### src/rtl/crossover_sched.sv
// Job sequencer for the crossover_perturb datapath: config load, gene streaming,
// valid-pipe tracking and a credit-controlled child FIFO. Optional stall counter: CROSSOVER_SCHED_STALL_CNT_EN.
module crossover_sched #(
    parameter int GENE_SZ = 64,
    parameter int WORD_SZ = 32,
    parameter int ATTR_SZ = 8,
    parameter int CNT_SZ  = 8,
    parameter int DEPTH   = 4
) (
    input  logic               clk,
    input  logic               rst,
    input  logic               cmd_valid,
    output logic               cmd_ready,
    input  logic [GENE_SZ-1:0] cmd_cfg,
    input  logic [ATTR_SZ-1:0] cmd_child_id,
    input  logic [CNT_SZ-1:0]  cmd_num_genes,
    input  logic               gene_valid,
    output logic               gene_ready,
    input  logic [GENE_SZ-1:0] gene1_in,
    input  logic [GENE_SZ-1:0] gene2_in,
    input  logic [WORD_SZ-1:0] rng_in,
    output logic               rng_advance,
    output logic               cp_setup,
    output logic [GENE_SZ-1:0] cp_data_in1,
    output logic [GENE_SZ-1:0] cp_data_in2,
    output logic [WORD_SZ-1:0] cp_random,
    input  logic [GENE_SZ-1:0] cp_child_gene,
    output logic               child_valid,
    input  logic               child_ready,
    output logic [GENE_SZ-1:0] child_gene,
    output logic               child_last,
    output logic               busy,
    output logic               done,
    output logic [15:0]        stall_cycles
);

    localparam int PTR_W = $clog2(DEPTH);
    localparam int CNT_W = PTR_W + 1;
    localparam int SUM_W = PTR_W + 2;

    typedef enum logic [1:0] {
        S_IDLE,
        S_SETUP,
        S_ISSUE,
        S_DRAIN
    } state_t;

    state_t             state_q, state_d;
    logic [GENE_SZ-1:0] cfg_q, cfg_d;
    logic [ATTR_SZ-1:0] id_q, id_d;
    logic [CNT_SZ-1:0]  rem_q, rem_d;

    logic               cp_setup_q, cp_setup_d;
    logic [GENE_SZ-1:0] cp_in1_q, cp_in1_d;
    logic [GENE_SZ-1:0] cp_in2_q, cp_in2_d;
    logic [WORD_SZ-1:0] cp_rand_q, cp_rand_d;

    logic [3:0]         pipe_vld_q, pipe_vld_d;
    logic [3:0]         pipe_last_q, pipe_last_d;

    logic [GENE_SZ:0]   fifo_mem [DEPTH];
    logic [PTR_W-1:0]   wr_ptr_q, wr_ptr_d;
    logic [PTR_W-1:0]   rd_ptr_q, rd_ptr_d;
    logic [CNT_W-1:0]   fifo_cnt_q, fifo_cnt_d;

    logic [2:0]         inflight;
    logic               credit;
    logic               handshake;
    logic               accept;
    logic               push;
    logic               pop;

    // Credit counts children already in the pipe so a push can never find the FIFO full.
    assign inflight  = {2'b00, pipe_vld_q[0]} + {2'b00, pipe_vld_q[1]}
                     + {2'b00, pipe_vld_q[2]} + {2'b00, pipe_vld_q[3]};
    assign credit    = (SUM_W'(fifo_cnt_q) + SUM_W'(inflight)) < SUM_W'(DEPTH);
    assign handshake = (state_q == S_ISSUE) && gene_valid && credit;
    assign accept    = (state_q == S_IDLE) && cmd_valid;
    assign push      = pipe_vld_q[3];
    assign pop       = child_valid && child_ready;

    assign cmd_ready   = (state_q == S_IDLE);
    assign busy        = (state_q != S_IDLE);
    assign gene_ready  = handshake;
    assign rng_advance = handshake;
    assign done        = (state_q == S_DRAIN) && (inflight == 3'd0);

    assign cp_setup    = cp_setup_q;
    assign cp_data_in1 = cp_in1_q;
    assign cp_data_in2 = cp_in2_q;
    assign cp_random   = cp_rand_q;

    assign child_valid = (fifo_cnt_q != '0);
    assign child_gene  = fifo_mem[rd_ptr_q][GENE_SZ-1:0];
    assign child_last  = child_valid && fifo_mem[rd_ptr_q][GENE_SZ];

    // NOTE: every variable gets a default first, so no path can leave it unassigned and infer a latch.
    always_comb begin
        state_d = state_q;
        cfg_d   = cfg_q;
        id_d    = id_q;
        rem_d   = rem_q;
        unique case (state_q)
            S_IDLE: begin
                if (cmd_valid) begin
                    cfg_d   = cmd_cfg;
                    id_d    = cmd_child_id;
                    rem_d   = cmd_num_genes;
                    state_d = S_SETUP;
                end
            end
            S_SETUP: begin
                state_d = (rem_q != '0) ? S_ISSUE : S_DRAIN;
            end
            S_ISSUE: begin
                if (handshake) begin
                    rem_d = rem_q - CNT_SZ'(1);
                    if (rem_q == CNT_SZ'(1)) begin
                        state_d = S_DRAIN;
                    end
                end
            end
            S_DRAIN: begin
                if (inflight == 3'd0) begin
                    state_d = S_IDLE;
                end
            end
            default: state_d = S_IDLE;
        endcase
    end

    // Datapath inputs are registered; idle/setup keep the config loaded so reloads are harmless.
    always_comb begin
        cp_setup_d = (state_d == S_IDLE) || (state_d == S_SETUP);
        cp_in1_d   = cp_in1_q;
        cp_in2_d   = cp_in2_q;
        cp_rand_d  = cp_rand_q;
        if ((state_d == S_IDLE) || (state_d == S_SETUP)) begin
            cp_in1_d = cfg_d;
            cp_in2_d = GENE_SZ'(id_d);
        end else if (handshake) begin
            cp_in1_d  = gene1_in;
            cp_in2_d  = gene2_in;
            cp_rand_d = rng_in;
        end
    end

    always_comb begin
        pipe_vld_d  = {pipe_vld_q[2:0], handshake};
        pipe_last_d = {pipe_last_q[2:0], handshake && (rem_q == CNT_SZ'(1))};
    end

    always_comb begin
        wr_ptr_d   = push ? wr_ptr_q + PTR_W'(1) : wr_ptr_q;
        rd_ptr_d   = pop  ? rd_ptr_q + PTR_W'(1) : rd_ptr_q;
        fifo_cnt_d = fifo_cnt_q;
        unique case ({push, pop})
            2'b10:   fifo_cnt_d = fifo_cnt_q + CNT_W'(1);
            2'b01:   fifo_cnt_d = fifo_cnt_q - CNT_W'(1);
            default: fifo_cnt_d = fifo_cnt_q;
        endcase
    end

    // NOTE: state uses non-blocking assignments so every flop samples pre-edge values.
    always_ff @(posedge clk or negedge rst) begin
        if (!rst) begin
            state_q     <= S_IDLE;
            cfg_q       <= '0;
            id_q        <= '0;
            rem_q       <= '0;
            cp_setup_q  <= 1'b1;
            cp_in1_q    <= '0;
            cp_in2_q    <= '0;
            cp_rand_q   <= '0;
            pipe_vld_q  <= '0;
            pipe_last_q <= '0;
            wr_ptr_q    <= '0;
            rd_ptr_q    <= '0;
            fifo_cnt_q  <= '0;
        end else begin
            state_q     <= state_d;
            cfg_q       <= cfg_d;
            id_q        <= id_d;
            rem_q       <= rem_d;
            cp_setup_q  <= cp_setup_d;
            cp_in1_q    <= cp_in1_d;
            cp_in2_q    <= cp_in2_d;
            cp_rand_q   <= cp_rand_d;
            pipe_vld_q  <= pipe_vld_d;
            pipe_last_q <= pipe_last_d;
            wr_ptr_q    <= wr_ptr_d;
            rd_ptr_q    <= rd_ptr_d;
            fifo_cnt_q  <= fifo_cnt_d;
        end
    end

    // NOTE: storage is not reset; emptiness comes from the reset pointers and count alone.
    always_ff @(posedge clk) begin
        if (push) begin
            fifo_mem[wr_ptr_q] <= {pipe_last_q[3], cp_child_gene};
        end
    end

`ifdef CROSSOVER_SCHED_STALL_CNT_EN
    logic [15:0] stall_q, stall_d;

    always_comb begin
        stall_d = stall_q;
        if (accept) begin
            stall_d = '0;
        end else if ((state_q == S_ISSUE) && gene_valid && !credit && (stall_q != 16'hFFFF)) begin
            stall_d = stall_q + 16'd1;
        end
    end

    always_ff @(posedge clk or negedge rst) begin
        if (!rst) begin
            stall_q <= '0;
        end else begin
            stall_q <= stall_d;
        end
    end

    assign stall_cycles = stall_q;
`else
    logic unused_accept;
    assign unused_accept = accept;
    assign stall_cycles  = '0;
`endif

endmodule

### config.mk
export PLATFORM = asap7
export DESIGN_NAME = crossover_sched
export DESIGN_NICKNAME = d
export VERILOG_FILES = /design/src/rtl/crossover_sched.sv
export SDC_FILE = /design/constraint.sdc
export NUM_CORES = 1
export LEC_CHECK = 0
export BUFFER_PORTS_ARGS = -buffer_cell BUFx2_ASAP7_75t_R
export CAP_MARGIN = 20
export CORE_ASPECT_RATIO = 2
export CORE_UTILIZATION = 51
export CORNER = TC
export CTS_CLUSTER_DIAMETER = 25
export DETAILED_ROUTE_END_ITERATION = 10
export GPL_ROUTABILITY_DRIVEN = 0
export MAX_ROUTING_LAYER = M5
export PLACE_DENSITY = 0.79
export SYNTH_ARGS = -nofsm -noshare
export SYNTH_HDL_FRONTEND = slang
export SYNTH_SLANG_ARGS = --single-unit
### constraint.sdc
# times in ps, capacitances in fF
create_clock -name clk -period 290 [get_ports clk]
set_input_delay 14.5 -clock clk [delete_from_list [all_inputs] [get_ports clk]]
set_output_delay 14.5 -clock clk [all_outputs]
set_load 0.5 [all_outputs]
==> results of run 1 <==
[layer usage]
metal	global-route usage	routed length, µm
M2	0.3339	3860
M3	0.3381	7657
M4	0.05971	3229
M5	0.03866	775
M6	-	0
M7	-	0
[cells in the mapped netlist (all sizes together) (2+ instances only)]
cell type  number  area share
AO21          482        0.12
NOR2          324       0.079
INV           320       0.039
DFFHQN        260        0.21
DFFASRHQN     258        0.27
BUF           246       0.054
AND4          167       0.048
NAND2         147       0.036
AND3          136       0.033
OA211          85       0.028
OA21           61       0.017
AO221          56       0.023
AND2           24      0.0060
OR2            20      0.0049
AO211          18       0.012
OR3             7      0.0017
OR4             7      0.0020
AO32            6      0.0020
XNOR2           4      0.0018
AND5            3      0.0015
AOI21           3     0.00098
NAND3           3      0.0013
OA22            3      0.0012
AOI211          2     0.00098
NOR3            2     0.00089
OAI21           2     0.00065
XOR2            2     0.00089
[worst paths after layout]
kind	from	to	slack [ps]	cells past startpoint
min in group asynchronous	rst	cfg_q[5]	22	6
max	pipe_vld_q[3]	cp_data_in2[6]	-68	10
min	cmd_cfg[53]	cfg_q[53]	3	6
min reg2reg	pipe_last_q[2]	pipe_last_q[3]	48	1
max reg2reg	pipe_vld_q[3]	cp_data_in2[6]	-68	10
max in group asynchronous	rst	cfg_q[19]	115	7
[stage by stage]
stage | setup TNS, ps | instances
after global placement | -95.07 | 3631
after floorplan | 0 | 2928
final | -20238 | 5053
after CTS | -9922 | 4500
after detailed placement | -325.8 | 3631
after global routing | -20426 | 5053
[flip-flops by register name, summed over array words and instances, names as in the netlist, 3 cells and up]
| name | cells |
|---|---|
| fifo_mem | 260 |
| fifo_cnt_q | 3 |
| cp_data_in1 | 64 |
| id_q | 8 |
| rem_q | 8 |
| cp_data_in2 | 64 |
| cp_random | 32 |
| cfg_q | 64 |
| pipe_vld_q | 4 |
| pipe_last_q | 4 |
[logic make-up (layout without fill, tap and decap cells)]
logic type	Yosys count	in the layout
compound gates	722	722
xor+xnor	6	6
fa+ha+maj	1	1
buf+inv	566	2415
flops	518	518
other cells	2	274
simple gates	841	841
[repair_timing]
item,CTS,global route
endpoints found under the setup margin,381,495
cloned,39,57
setup buffers,33,38
endpoints found under the hold margin,761,239
hold buffers,752,474
pin swaps,17,185
[worst max-delay path: cells and delay by family (launching register included)]
kind | cells | cell delay, ps
AO/OA/AOI/OAI | 1 | 26
buffers and inverters | 6 | 132
flip-flops | 1 | 68
AND/OR/NAND/NOR | 3 | 97
[where the power goes]
part	internal, µW	switching [µW]
sequential	3720	789
clock	814	780
combinational	4300	3680
[cell type report]
| class | instances | area share |
|---|---|---|
| clock buffers | 39 | 0.01942 |
| inverters | 320 | 0.02534 |
| clock inverters | 6 | 0.001502 |
| multi-input cells | 1570 | 0.2850 |
| well taps | 276 | 0.01429 |
| tie cells | 274 | 0.02128 |
| flip-flops and latches | 518 | 0.3083 |
| repair buffers | 2050 | 0.3249 |
==> metrics.json, run 1 <==
{
  "run_status": "complete, but fails checks",
  "violations": "setup timing",
  "chain_of_cells_forming_the_critical_path": "BUFx3, BUFx6f, BUFx6f, OR3x1, AND5x2, BUFx6f, BUFx6f, BUFx12f, AND4x1, AO211x2",
  "critPathMaxFanout": 5,
  "setup.worst_path.end_class": "register",
  "initial_core_utilization": 0.5150,
  "fp.dieW_um": 20.75,
  "placeableCoreArea_um2": 696.2,
  "yosys_warnings": 1,
  "clk_pin_slew_ps": 25,
  "htreeDepth": 1,
  "clock_skew_ps": 12.85,
  "final_design_area_no_fill_um2": 563.2,
  "slowest_stage": "DFFASRHQNx1",
  "drt_iter0_markers": 1593,
  "dp.final_hpwl_mm": 6.128,
  "cts_buffers": 25,
  "dpl_cell_area_um2": 415.8,
  "synth_xor_area_frac": 0.002684,
  "combinational_family_with_the_most_area_after_synthesis": "simple AND/OR/NAND/NOR gates",
  "setup.worst_path.start_class": "register",
  "syn-mean-instance-area_um2": 0.1350,
  "portBuffers": 540,
  "achievable-frequency_ghz": 2.796,
  "globalRoute.totalOverflow": 0,
  "ratio_of_routed_vias_to_standard_cells": 7.985,
  "cts_tree": "done",
  "grt_pass1_vias": 30230,
  "crit_required_ps": 368,
  "critical_path_class": "reg2reg",
  "flow.area_growth_from_synthesis_pct": 57.09,
  "dieArea_um2": 819.5,
  "synth_sequential_area_ratio": 0.4843,
  "nFillCells": 1682,
  "async_reset_ff_frac": 0.4981,
  "drtPass1Iterations": 6,
  "setup_slack_ps": -67.67,
  "hold_viol": 0,
  "nNetsFinal": 5068,
  "synth_top_flop_cell": "DFFHQNx1",
  "cts.path.max_buffers": 3,
  "grt.total_usage": 0.2059,
  "cts.sink_count": 518,
  "number_of_drc_violations_after_detailed_routing": 0,
  "min-delay-path-class": "in2reg",
  "fin_crit_sh": 1.233,
  "share_of_final_layout_standard_cells_stronger_than_drive_strength_1": 0.5210,
  "rows": 138,
  "final_common_cell": "BUFx2",
  "max_cap_viol_count": 0,
  "setup_violations": 504,
  "grt_start_max_net_pins": 73,
  "detailroute.via_count": 40350,
  "compound_cell_area_share_of_the_yosys_netlist": 0.2050,
  "die_y_um": 39.50,
  "cpPeakStageDelay_ps": 68,
  "cellLeakagePower_uw": 0.4987,
  "synth_simple_gate_area_share": 0.2143,
  "final-seq-area_um2": 173.6,
  "first_pass_grt_wire_length_mm": 16.75,
  "yosys_register_bits": 518,
  "post_synth_inst_count": 2656,
  "ir_drop_mv": 8.743,
  "netlist-cell-type-count": 43,
  "timing_max_transition_violations_final": 0,
  "fin_crit_ps": 357.7,
  "worstSkewPairLatency_ps": 105,
  "fin_util": 0.8090,
  "insertedDiodeCount": 0,
  "worst_slew_pin_slew_ps": 188.3,
  "num_io_pins": 557,
  "power.total_uw": 14080,
  "timing.slew.headroom": 0.4116,
  "ctsRootBufferMaster": "BUFx8",
  "multi_input_area_um2": 160.5,
  "routed_wire_length_per_instance_um": 3.072,
  "worst-endpoint-arrival_ps": 436,
  "layout.cells.most_common_list": "BUFx2 (1713), AO21x1 (467), INVx1 (313)",
  "dp_slack_ps": -7.389,
  "synth_adder_area_share": 0.0003660,
  "final.hold.worst_slack_ps": 2.760,
  "grt_setup_unrepaired": "true",
  "p_per_area_nw_per_um2": 25000,
  "syn-cell-area_um2": 358.5,
  "crit_path_top_cell_by_count": "BUFx6f",
  "total_length_of_routed_wires_mm": 15.52,
  "drtAntennaViolNets": 0
}
Note: power is estimated with default switching activity, not from simulation.
==> run 2: changes to the inputs <==
--- a/config.mk
+++ b/config.mk
@@ -13,7 +13,6 @@
 export CTS_CLUSTER_DIAMETER = 25
 export DETAILED_ROUTE_END_ITERATION = 10
 export GPL_ROUTABILITY_DRIVEN = 0
-export MAX_ROUTING_LAYER = M5
 export PLACE_DENSITY = 0.79
 export SYNTH_ARGS = -nofsm -noshare
 export SYNTH_HDL_FRONTEND = slang
==> metrics.json, run 2 (synthesis results as in run 1) <==
{
  "run_status": {"value": "complete, but fails checks", "change": "unchanged"},
  "violations": {"value": "setup timing", "change": "unchanged"},
  "min-delay-path-class": {"value": "in2reg", "change": "unchanged"},
  "r2r_cells": {"value": 12, "change": "was 10"},
  "layout.cells.most_common_list": {"value": "BUFx2 (1649), AO21x1 (467), NOR2x1 (322)", "change": "was BUFx2 (1713), AO21x1 (467), INVx1 (313)"},
  "final.hold.worst_slack": {"value": 2.712, "unit": "ps", "change": "was 2.760 ps"},
  "htreeDepth": {"value": 1, "change": "unchanged"},
  "setup_violations": {"value": 343, "change": "was 504"},
  "critical_path_class": {"value": "reg2reg", "change": "unchanged"},
  "worst_slew_pin_slew": {"value": 154.2, "unit": "ps", "change": "was 188.3 ps"},
  "cts_tree": {"value": "done", "change": "unchanged"},
  "placeableCoreArea": {"value": 696.2, "unit": "µm²", "change": "unchanged"},
  "achievable-frequency": {"value": 2.718, "unit": "GHz", "change": "was 2.796 GHz"},
  "grt.total_usage": {"value": 0.1647, "change": "was 0.2059"},
  "initial_core_utilization": {"value": 0.5150, "change": "unchanged"},
  "registers.top_by_ff_count": {"value": "fifo_mem", "change": "unchanged"},
  "flow.area_growth_from_synthesis": {"value": 52.63, "unit": "%", "change": "was 57.09%"},
  "crit_required": {"value": 365, "unit": "ps", "change": "was 368 ps"},
  "max_cap_viol_count": {"value": 0, "change": "unchanged"},
  "critPathMaxFanout": {"value": 7, "change": "was 5"},
  "ctsRootBufferMaster": {"value": "BUFx8", "change": "unchanged"},
  "num_io_pins": {"value": 557, "change": "unchanged"},
  "non_filler_instances": {"value": 4998, "change": "was 5053"},
  "ratio_of_routed_vias_to_standard_cells": {"value": 7.720, "change": "was 7.985"},
  "worstSkewPairLatency": {"value": 100, "unit": "ps", "change": "was 105 ps"},
  "grt_setup_unrepaired": {"value": "true", "change": "unchanged"},
  "fin_util": {"value": 0.7860, "change": "was 0.8090"},
  "cts.sink_count": {"value": 518, "change": "unchanged"},
  "final_common_cell": {"value": "BUFx2", "change": "unchanged"},
  "seqPwrFrac": {"value": 0.323, "change": "was 0.320"},
  "portBuffers": {"value": 540, "change": "unchanged"},
  "globalRoute.totalOverflow": {"value": 0, "change": "unchanged"},
  "nNetsFinal": {"value": 5013, "change": "was 5068"},
  "setup_slack_of_the_most_critical_reg_to_reg_path": {"value": -78, "unit": "ps", "change": "was -68 ps"},
  "drtPass1Iterations": {"value": 5, "change": "was 6"},
  "first_pass_grt_wire_length": {"value": 17.39, "unit": "mm", "change": "was 16.75 mm"},
  "p_switching": {"value": 4982, "unit": "µW", "change": "was 5250 µW"},
  "sw_frac_of_total": {"value": 0.3669, "change": "was 0.3728"},
  "critical_path_source": {"value": "pipe_vld_q[3]", "change": "unchanged"},
  "insertedDiodeCount": {"value": 0, "change": "unchanged"},
  "rr_endpoint": {"value": "cp_data_in1[50]", "change": "was cp_data_in2[6]"},
  "setup.worst_path.start_class": {"value": "register", "change": "unchanged"},
  "routed_wire_length_per_instance": {"value": 2.912, "unit": "µm", "change": "was 3.072 µm"},
  "number_of_drc_violations_after_detailed_routing": {"value": 0, "change": "unchanged"},
  "die_y": {"value": 39.50, "unit": "µm", "change": "unchanged"},
  "worstSetupEndpoint": {"value": "cp_data_in1[50]", "change": "was cp_data_in2[6]"},
  "fp.dieW": {"value": 20.75, "unit": "µm", "change": "unchanged"},
  "grt_pass1_vias": {"value": 30840, "change": "was 30230"},
  "grt_start_max_net_pins": {"value": 66, "change": "was 73"},
  "critical_path.reg2reg.startpoint": {"value": "pipe_vld_q[3]", "change": "unchanged"},
  "clk_pin_slew": {"value": 24, "unit": "ps", "change": "was 25 ps"},
  "cts_buffers": {"value": 24, "change": "was 25"},
  "share_of_final_layout_standard_cells_stronger_than_drive_strength_1": {"value": 0.4879, "change": "was 0.5210"},
  "cellLeakagePower": {"value": 0.4754, "unit": "µW", "change": "was 0.4987 µW"},
  "setup.worst_path.end_class": {"value": "register", "change": "unchanged"},
  "fin_crit": {"value": 368.0, "unit": "ps", "change": "was 357.7 ps"},
  "rows": {"value": 138, "change": "unchanged"},
  "fin_crit_sh": {"value": 1.269, "change": "was 1.233"},
  "place_inst": {"value": 3640, "change": "was 3631"},
  "hold_viol": {"value": 0, "change": "unchanged"},
  "share_clk_of_total_power": {"value": 0.099, "change": "was 0.113"},
  "drt_iter0_markers": {"value": 1273, "change": "was 1593"},
  "totalNegativeSetupSlack": {"value": -14638, "unit": "ps", "change": "was -20238 ps"},
  "largest_reg_flops": {"value": 260, "change": "unchanged"},
  "cts.path.max_buffers": {"value": 3, "change": "unchanged"},
  "clock_skew": {"value": 11.98, "unit": "ps", "change": "was 12.85 ps"},
  "worst-endpoint-arrival": {"value": 443, "unit": "ps", "change": "was 436 ps"},
  "p_per_area": {"value": 24810, "unit": "nW/µm²", "change": "was 25000 nW/µm²"},
  "setup_slack": {"value": -77.97, "unit": "ps", "change": "was -67.67 ps"},
  "ir_drop": {"value": 8.952, "unit": "mV", "change": "was 8.743 mV"},
  "pwr-share-comb": {"value": 0.577, "change": "was 0.567"},
  "power.internal": {"value": 8596, "unit": "µW", "change": "was 8832 µW"},
  "detailroute.via_count": {"value": 38580, "change": "was 40350"},
  "timing_max_transition_violations_final": {"value": 0, "change": "unchanged"},
  "power.total": {"value": 13580, "unit": "µW", "change": "was 14080 µW"},
  "drtAntennaViolNets": {"value": 0, "change": "unchanged"},
  "dp.final_hpwl": {"value": 6.187, "unit": "mm", "change": "was 6.128 mm"},
  "total_length_of_routed_wires": {"value": 14.55, "unit": "mm", "change": "was 15.52 mm"},
  "timing.slew.headroom": {"value": 0.5180, "change": "was 0.4116"},
  "dieArea": {"value": 819.5, "unit": "µm²", "change": "unchanged"}
}
==> run 2: worst min path at each step <==
stage | from | endpoint | cells after the start | slack (ps)
after floorplan | rst | cp_setup | 0 | -12
after global placement | rst | cp_random[22] | 1 | 31
after detailed placement | rst | cp_random[22] | 1 | 31
after CTS | cmd_cfg[5] | cfg_q[5] | 3 | -46
after global routing | gene2_in[5] | cp_data_in2[5] | 6 | -3
final | gene1_in[20] | cp_data_in1[20] | 6 | 3
==> run 2: power by group through the flow <==
stage | combinational, µW | clock (µW) | sequential (µW)
after floorplan | 4420 | 0 | 4300
after global placement | 5640 | 0 | 4340
after detailed placement | 5670 | 0 | 4350
after CTS | 6970 | 1320 | 4290
after global routing | 7960 | 1390 | 4420
final | 7840 | 1350 | 4390
==> run 2: worst max-delay path, stage by stage, from the launching register on <==
cell and delay [ps]:
DFFASRHQNx1 69, BUFx3 29, BUFx6f 19, OR2x2 26, AOI21x1 19, OR3x1 25, BUFx6f 22, BUFx12f 17
BUFx16f 19, BUFx12f 21, BUFx12f 19, BUFx12f 18, AO211x2 28
==> run 2: area by class of cell <==
type / instances / area (µm²)
clock buffer: 30 / 7.990
clock inverter: 14 / 1.094
fill: 1934 / 148.9
inverter: 320 / 14.29
multi-input combinational: 1570 / 153.3
sequential: 518 / 173.6
tap: 276 / 8.048
tie: 274 / 11.98
timing repair buffer: 1996 / 176.9
==> run 2: what timing repair did <==
item / 4_1_cts / 5_1_grt
hold buffers: 761 / 411
hold endpoints to repair: 760 / 236
setup buffers: 53 / 21
gates cloned: 56 / 24
pin swaps: 90 / 67
setup endpoints to repair: 286 / 490
==> run 2: metal layers <==
layer	track usage	up-vias	wire [µm]
M3	0.3552	5810	6964
M6	0	6	70
M2	0.3326	19050	3494
M1	-	12710	-
M4	0.07067	929	3152
M5	0.04588	85	864
M7	0.0007387	-	7
==> run 2: per-stage QoR <==
stage / setup WS, ps / cell area (µm²)
floorplan: 0.003941 / 370.6
global placement: 1.076 / 416.4
detailed placement: -4.251 / 416.4
CTS: -56.85 / 506.4
global route: -77.30 / 547.2
finish: -77.97 / 547.2
==> run 3: changes to the inputs <==
--- a/config.mk
+++ b/config.mk
@@ -5,7 +5,7 @@
 export SDC_FILE = /design/constraint.sdc
 export NUM_CORES = 1
 export LEC_CHECK = 0
-export BUFFER_PORTS_ARGS = -buffer_cell BUFx2_ASAP7_75t_R
+export BUFFER_PORTS_ARGS = -buffer_cell BUFx4_ASAP7_75t_R
 export CAP_MARGIN = 20
 export CORE_ASPECT_RATIO = 2
 export CORE_UTILIZATION = 51
==> metrics.json, run 3 (synthesis results as in run 1) <==
{
  "nNetsFinal": {"value": 4941, "change": "was 5013"},
  "timing.critical_path.max_delay_family": {"value": "simple AND/OR/NAND/NOR gates", "change": "was buffers and inverters"},
  "final_common_cell": {"value": "BUFx2", "change": "unchanged"},
  "global_route_track_usage_on_m3": {"value": 0.3593, "change": "was 0.3552"},
  "worst-endpoint-arrival": {"value": 358, "unit": "ps", "change": "was 443 ps"},
  "dp.final_hpwl": {"value": 6.580, "unit": "mm", "change": "was 6.187 mm"},
  "detailroute.via_count": {"value": 38580, "change": "unchanged"},
  "groute.layer.m2.usage": {"value": 0.3348, "change": "was 0.3326"},
  "achievable-frequency": {"value": 2.688, "unit": "GHz", "change": "was 2.718 GHz"},
  "fin_util": {"value": 0.8027, "change": "was 0.7860"},
  "final.hold.worst_slack": {"value": 2.407, "unit": "ps", "change": "was 2.712 ps"},
  "hold_viol": {"value": 0, "change": "unchanged"},
  "insertedDiodeCount": {"value": 0, "change": "unchanged"},
  "setup.worst_path.end_class": {"value": "output port", "change": "was register"},
  "nFillCells": {"value": 1908, "change": "was 1934"},
  "slowest_stage": {"value": "DFFASRHQNx1", "change": "unchanged"},
  "dp_slack": {"value": -13.74, "unit": "ps", "change": "was -4.251 ps"},
  "grt_pass1_vias": {"value": 31130, "change": "was 30840"},
  "non_filler_instances": {"value": 4926, "change": "was 4998"},
  "worstSkewPairLatency": {"value": 104, "unit": "ps", "change": "was 100 ps"},
  "total_length_of_routed_wires": {"value": 14.75, "unit": "mm", "change": "was 14.55 mm"},
  "htreeDepth": {"value": 1, "change": "unchanged"},
  "portBuffers": {"value": 540, "change": "unchanged"},
  "globalRoute.totalOverflow": {"value": 0, "change": "unchanged"},
  "drtAntennaViolNets": {"value": 0, "change": "unchanged"},
  "m4_usage": {"value": 0.07626, "change": "was 0.07067"},
  "ctsRootBufferMaster": {"value": "BUFx8", "change": "unchanged"},
  "cellLeakagePower": {"value": 0.5046, "unit": "µW", "change": "was 0.4754 µW"},
  "hold_start": {"value": "gene2_in[8]", "change": "was gene1_in[20]"},
  "timing.critical_path.buf_inv": {"value": 3, "change": "was 8"},
  "initial_core_utilization": {"value": 0.5150, "change": "unchanged"},
  "setup.worst_path.start_class": {"value": "register", "change": "unchanged"},
  "clk_pin_slew": {"value": 24, "unit": "ps", "change": "about the same"},
  "fp.dieW": {"value": 20.75, "unit": "µm", "change": "unchanged"},
  "largest_reg_flops": {"value": 260, "change": "unchanged"},
  "num_io_pins": {"value": 557, "change": "unchanged"},
  "crit_path_top_cell_by_count": {"value": "BUFx6f", "change": "was BUFx12f"},
  "grt_setup_unrepaired": {"value": "true", "change": "unchanged"},
  "cts.path.max_buffers": {"value": 3, "change": "unchanged"},
  "totalNegativeSetupSlack": {"value": -14104, "unit": "ps", "change": "was -14638 ps"},
  "fin_crit_sh": {"value": 1.283, "change": "was 1.269"},
  "drtPass1Iterations": {"value": 6, "change": "was 5"},
  "critical_path_source": {"value": "pipe_vld_q[3]", "change": "unchanged"},
  "registers.top_by_ff_count": {"value": "fifo_mem", "change": "unchanged"},
  "cts.sink_count": {"value": 518, "change": "unchanged"},
  "share_of_final_layout_standard_cells_stronger_than_drive_strength_1": {"value": 0.4843, "change": "was 0.4879"},
  "min-delay-path-class": {"value": "in2reg", "change": "unchanged"},
  "die_y": {"value": 39.50, "unit": "µm", "change": "unchanged"},
  "place_inst": {"value": 3637, "change": "was 3640"},
  "critical_path.reg2reg.startpoint": {"value": "pipe_vld_q[3]", "change": "unchanged"},
  "rows": {"value": 138, "change": "unchanged"},
  "clock_skew": {"value": 14.12, "unit": "ps", "change": "was 11.98 ps"},
  "max_cap_viol_count": {"value": 0, "change": "unchanged"},
  "chain_of_cells_forming_the_critical_path": {"value": "NOR3x1, OR4x2, OR3x1, BUFx6f, INVx5, BUFx6f", "change": "was BUFx3, BUFx6f, OR2x2, AOI21x1, OR3x1, BUFx6f, BUFx12f, BUFx16f, BUFx12f, BUFx12f, BUFx12f, AO211x2"},
  "grt.total_usage": {"value": 0.1654, "change": "was 0.1647"},
  "grt_start_max_net_pins": {"value": 78, "change": "was 66"},
  "flow.area_growth_from_synthesis": {"value": 55.86, "unit": "%", "change": "was 52.63%"},
  "run_status": {"value": "complete, but fails checks", "change": "unchanged"},
  "setup_slack": {"value": -82.01, "unit": "ps", "change": "was -77.97 ps"},
  "timing_max_transition_violations_final": {"value": 0, "change": "unchanged"},
  "timing.slew.headroom": {"value": 0.4355, "change": "was 0.5180"},
  "critPathMaxFanout": {"value": 7, "change": "unchanged"},
  "cts_buffers": {"value": 25, "change": "was 24"},
  "crit_required": {"value": 276, "unit": "ps", "change": "was 365 ps"},
  "ir_drop": {"value": 9.495, "unit": "mV", "change": "was 8.952 mV"},
  "cpPeakStageDelay": {"value": 86, "unit": "ps", "change": "was 69 ps"},
  "routed_wire_length_per_instance": {"value": 2.994, "unit": "µm", "change": "was 2.912 µm"},
  "placeableCoreArea": {"value": 696.2, "unit": "µm²", "change": "unchanged"},
  "fin_crit": {"value": 372.0, "unit": "ps", "change": "was 368.0 ps"},
  "setup_violations": {"value": 452, "change": "was 343"},
  "critical_path_class": {"value": "reg2out", "change": "was reg2reg"},
  "ratio_of_routed_vias_to_standard_cells": {"value": 7.833, "change": "was 7.720"},
  "cts_tree": {"value": "done", "change": "unchanged"},
  "worst_slew_pin_slew": {"value": 180.6, "unit": "ps", "change": "was 154.2 ps"},
  "gr-max-usage-layer": {"value": "M3", "change": "unchanged"},
  "drt_iter0_markers": {"value": 1292, "change": "was 1273"},
  "number_of_drc_violations_after_detailed_routing": {"value": 0, "change": "unchanged"},
  "dieArea": {"value": 819.5, "unit": "µm²", "change": "unchanged"},
  "violations": {"value": "setup timing", "change": "unchanged"},
  "p_per_area": {"value": 25300, "unit": "nW/µm²", "change": "was 24810 nW/µm²"},
  "layout.cells.most_common_list": {"value": "BUFx2 (1083), BUFx4 (490), AO21x1 (467)", "change": "was BUFx2 (1649), AO21x1 (467), NOR2x1 (322)"},
  "first_pass_grt_wire_length": {"value": 17.45, "unit": "mm", "change": "was 17.39 mm"}
}
-- run 3: cell types whose count changed in the layout (fill, tap and decap cells not counted), moves of 11 or more --
cell,previous run,this run
BUFx4f,22,77
BUFx3,132,81
NOR2x2,2,13
BUFx12f,104,91
BUFx2,1649,1083
BUFx6f,69,90
BUFx4,5,490
NOR2x1,322,311
-- run 3: tightest hold or removal path: cells and delay by family --
| family | cells | cell delay, ps |
|---|---|---|
| AO/OA/AOI/OAI | 1 | 19 |
| AND/OR/NAND/NOR | 1 | 15 |
| buffers and inverters | 4 | 76 |
-- run 3: final cells by class --
cell class / instances / area [µm²] / area share
clock buffer: 37 / 9.287 / 0.01662
clock inverter: 8 / 1.137 / 0.002035
inverter: 320 / 14.36 / 0.02570
multi-input combinational: 1571 / 154.3 / 0.2762
sequential: 518 / 173.6 / 0.3107
tap: 276 / 8.048 / 0.01440
tie: 274 / 11.98 / 0.02145
timing repair buffer: 1922 / 186.0 / 0.3329
-- run 3: through the flow --
step           power (µW)  instance area (µm²)
2_1_floorplan        8720                370.6
3_3_place_gp        10340                431.9
3_5_place_dp        10450                431.9
4_1_cts             13030                518.2
5_1_grt             14340                558.8
6_report            14140                558.8
-- run 3: path summary, 6_finish.rpt --
path | end | slack, ps | cells after the start
max reg2reg | cp_data_in1[63] | -70 | 9
min | cp_data_in2[8] | 2 | 6
max in group asynchronous | cp_setup | 116 | 7
min in group asynchronous | cfg_q[18] | 16 | 6
min reg2reg | pipe_last_q[3] | 46 | 1
max | gene_ready | -82 | 6
-- run 3: timing repair --
item | CTS | global route
hold buffers | 756 | 322
setup endpoints to repair | 370 | 481
setup buffers | 40 | 49
pin swaps | 85 | 76
hold endpoints to repair | 760 | 243
cloned | 48 | 42
gates resized for setup | 283 | 196
-- run 3: power by group --
part	total [µW]	leakage [µW]	switching, µW	internal [µW]
registers	4410	0.105	688	3720
logic	8280	0.385	3640	4640
clock network	1450	0.0155	768	686
total	14100	0.505	5090	9050
-- run 3: layer usage --
| metal | vias up | wire length (µm) |
|---|---|---|
| M3 | 5835 | 7108 |
| M4 | 870 | 3216 |
| M7 | - | 5 |
| M6 | 2 | 22 |
| M5 | 20 | 788 |
| M2 | 19290 | 3606 |
| M1 | 12560 | - |
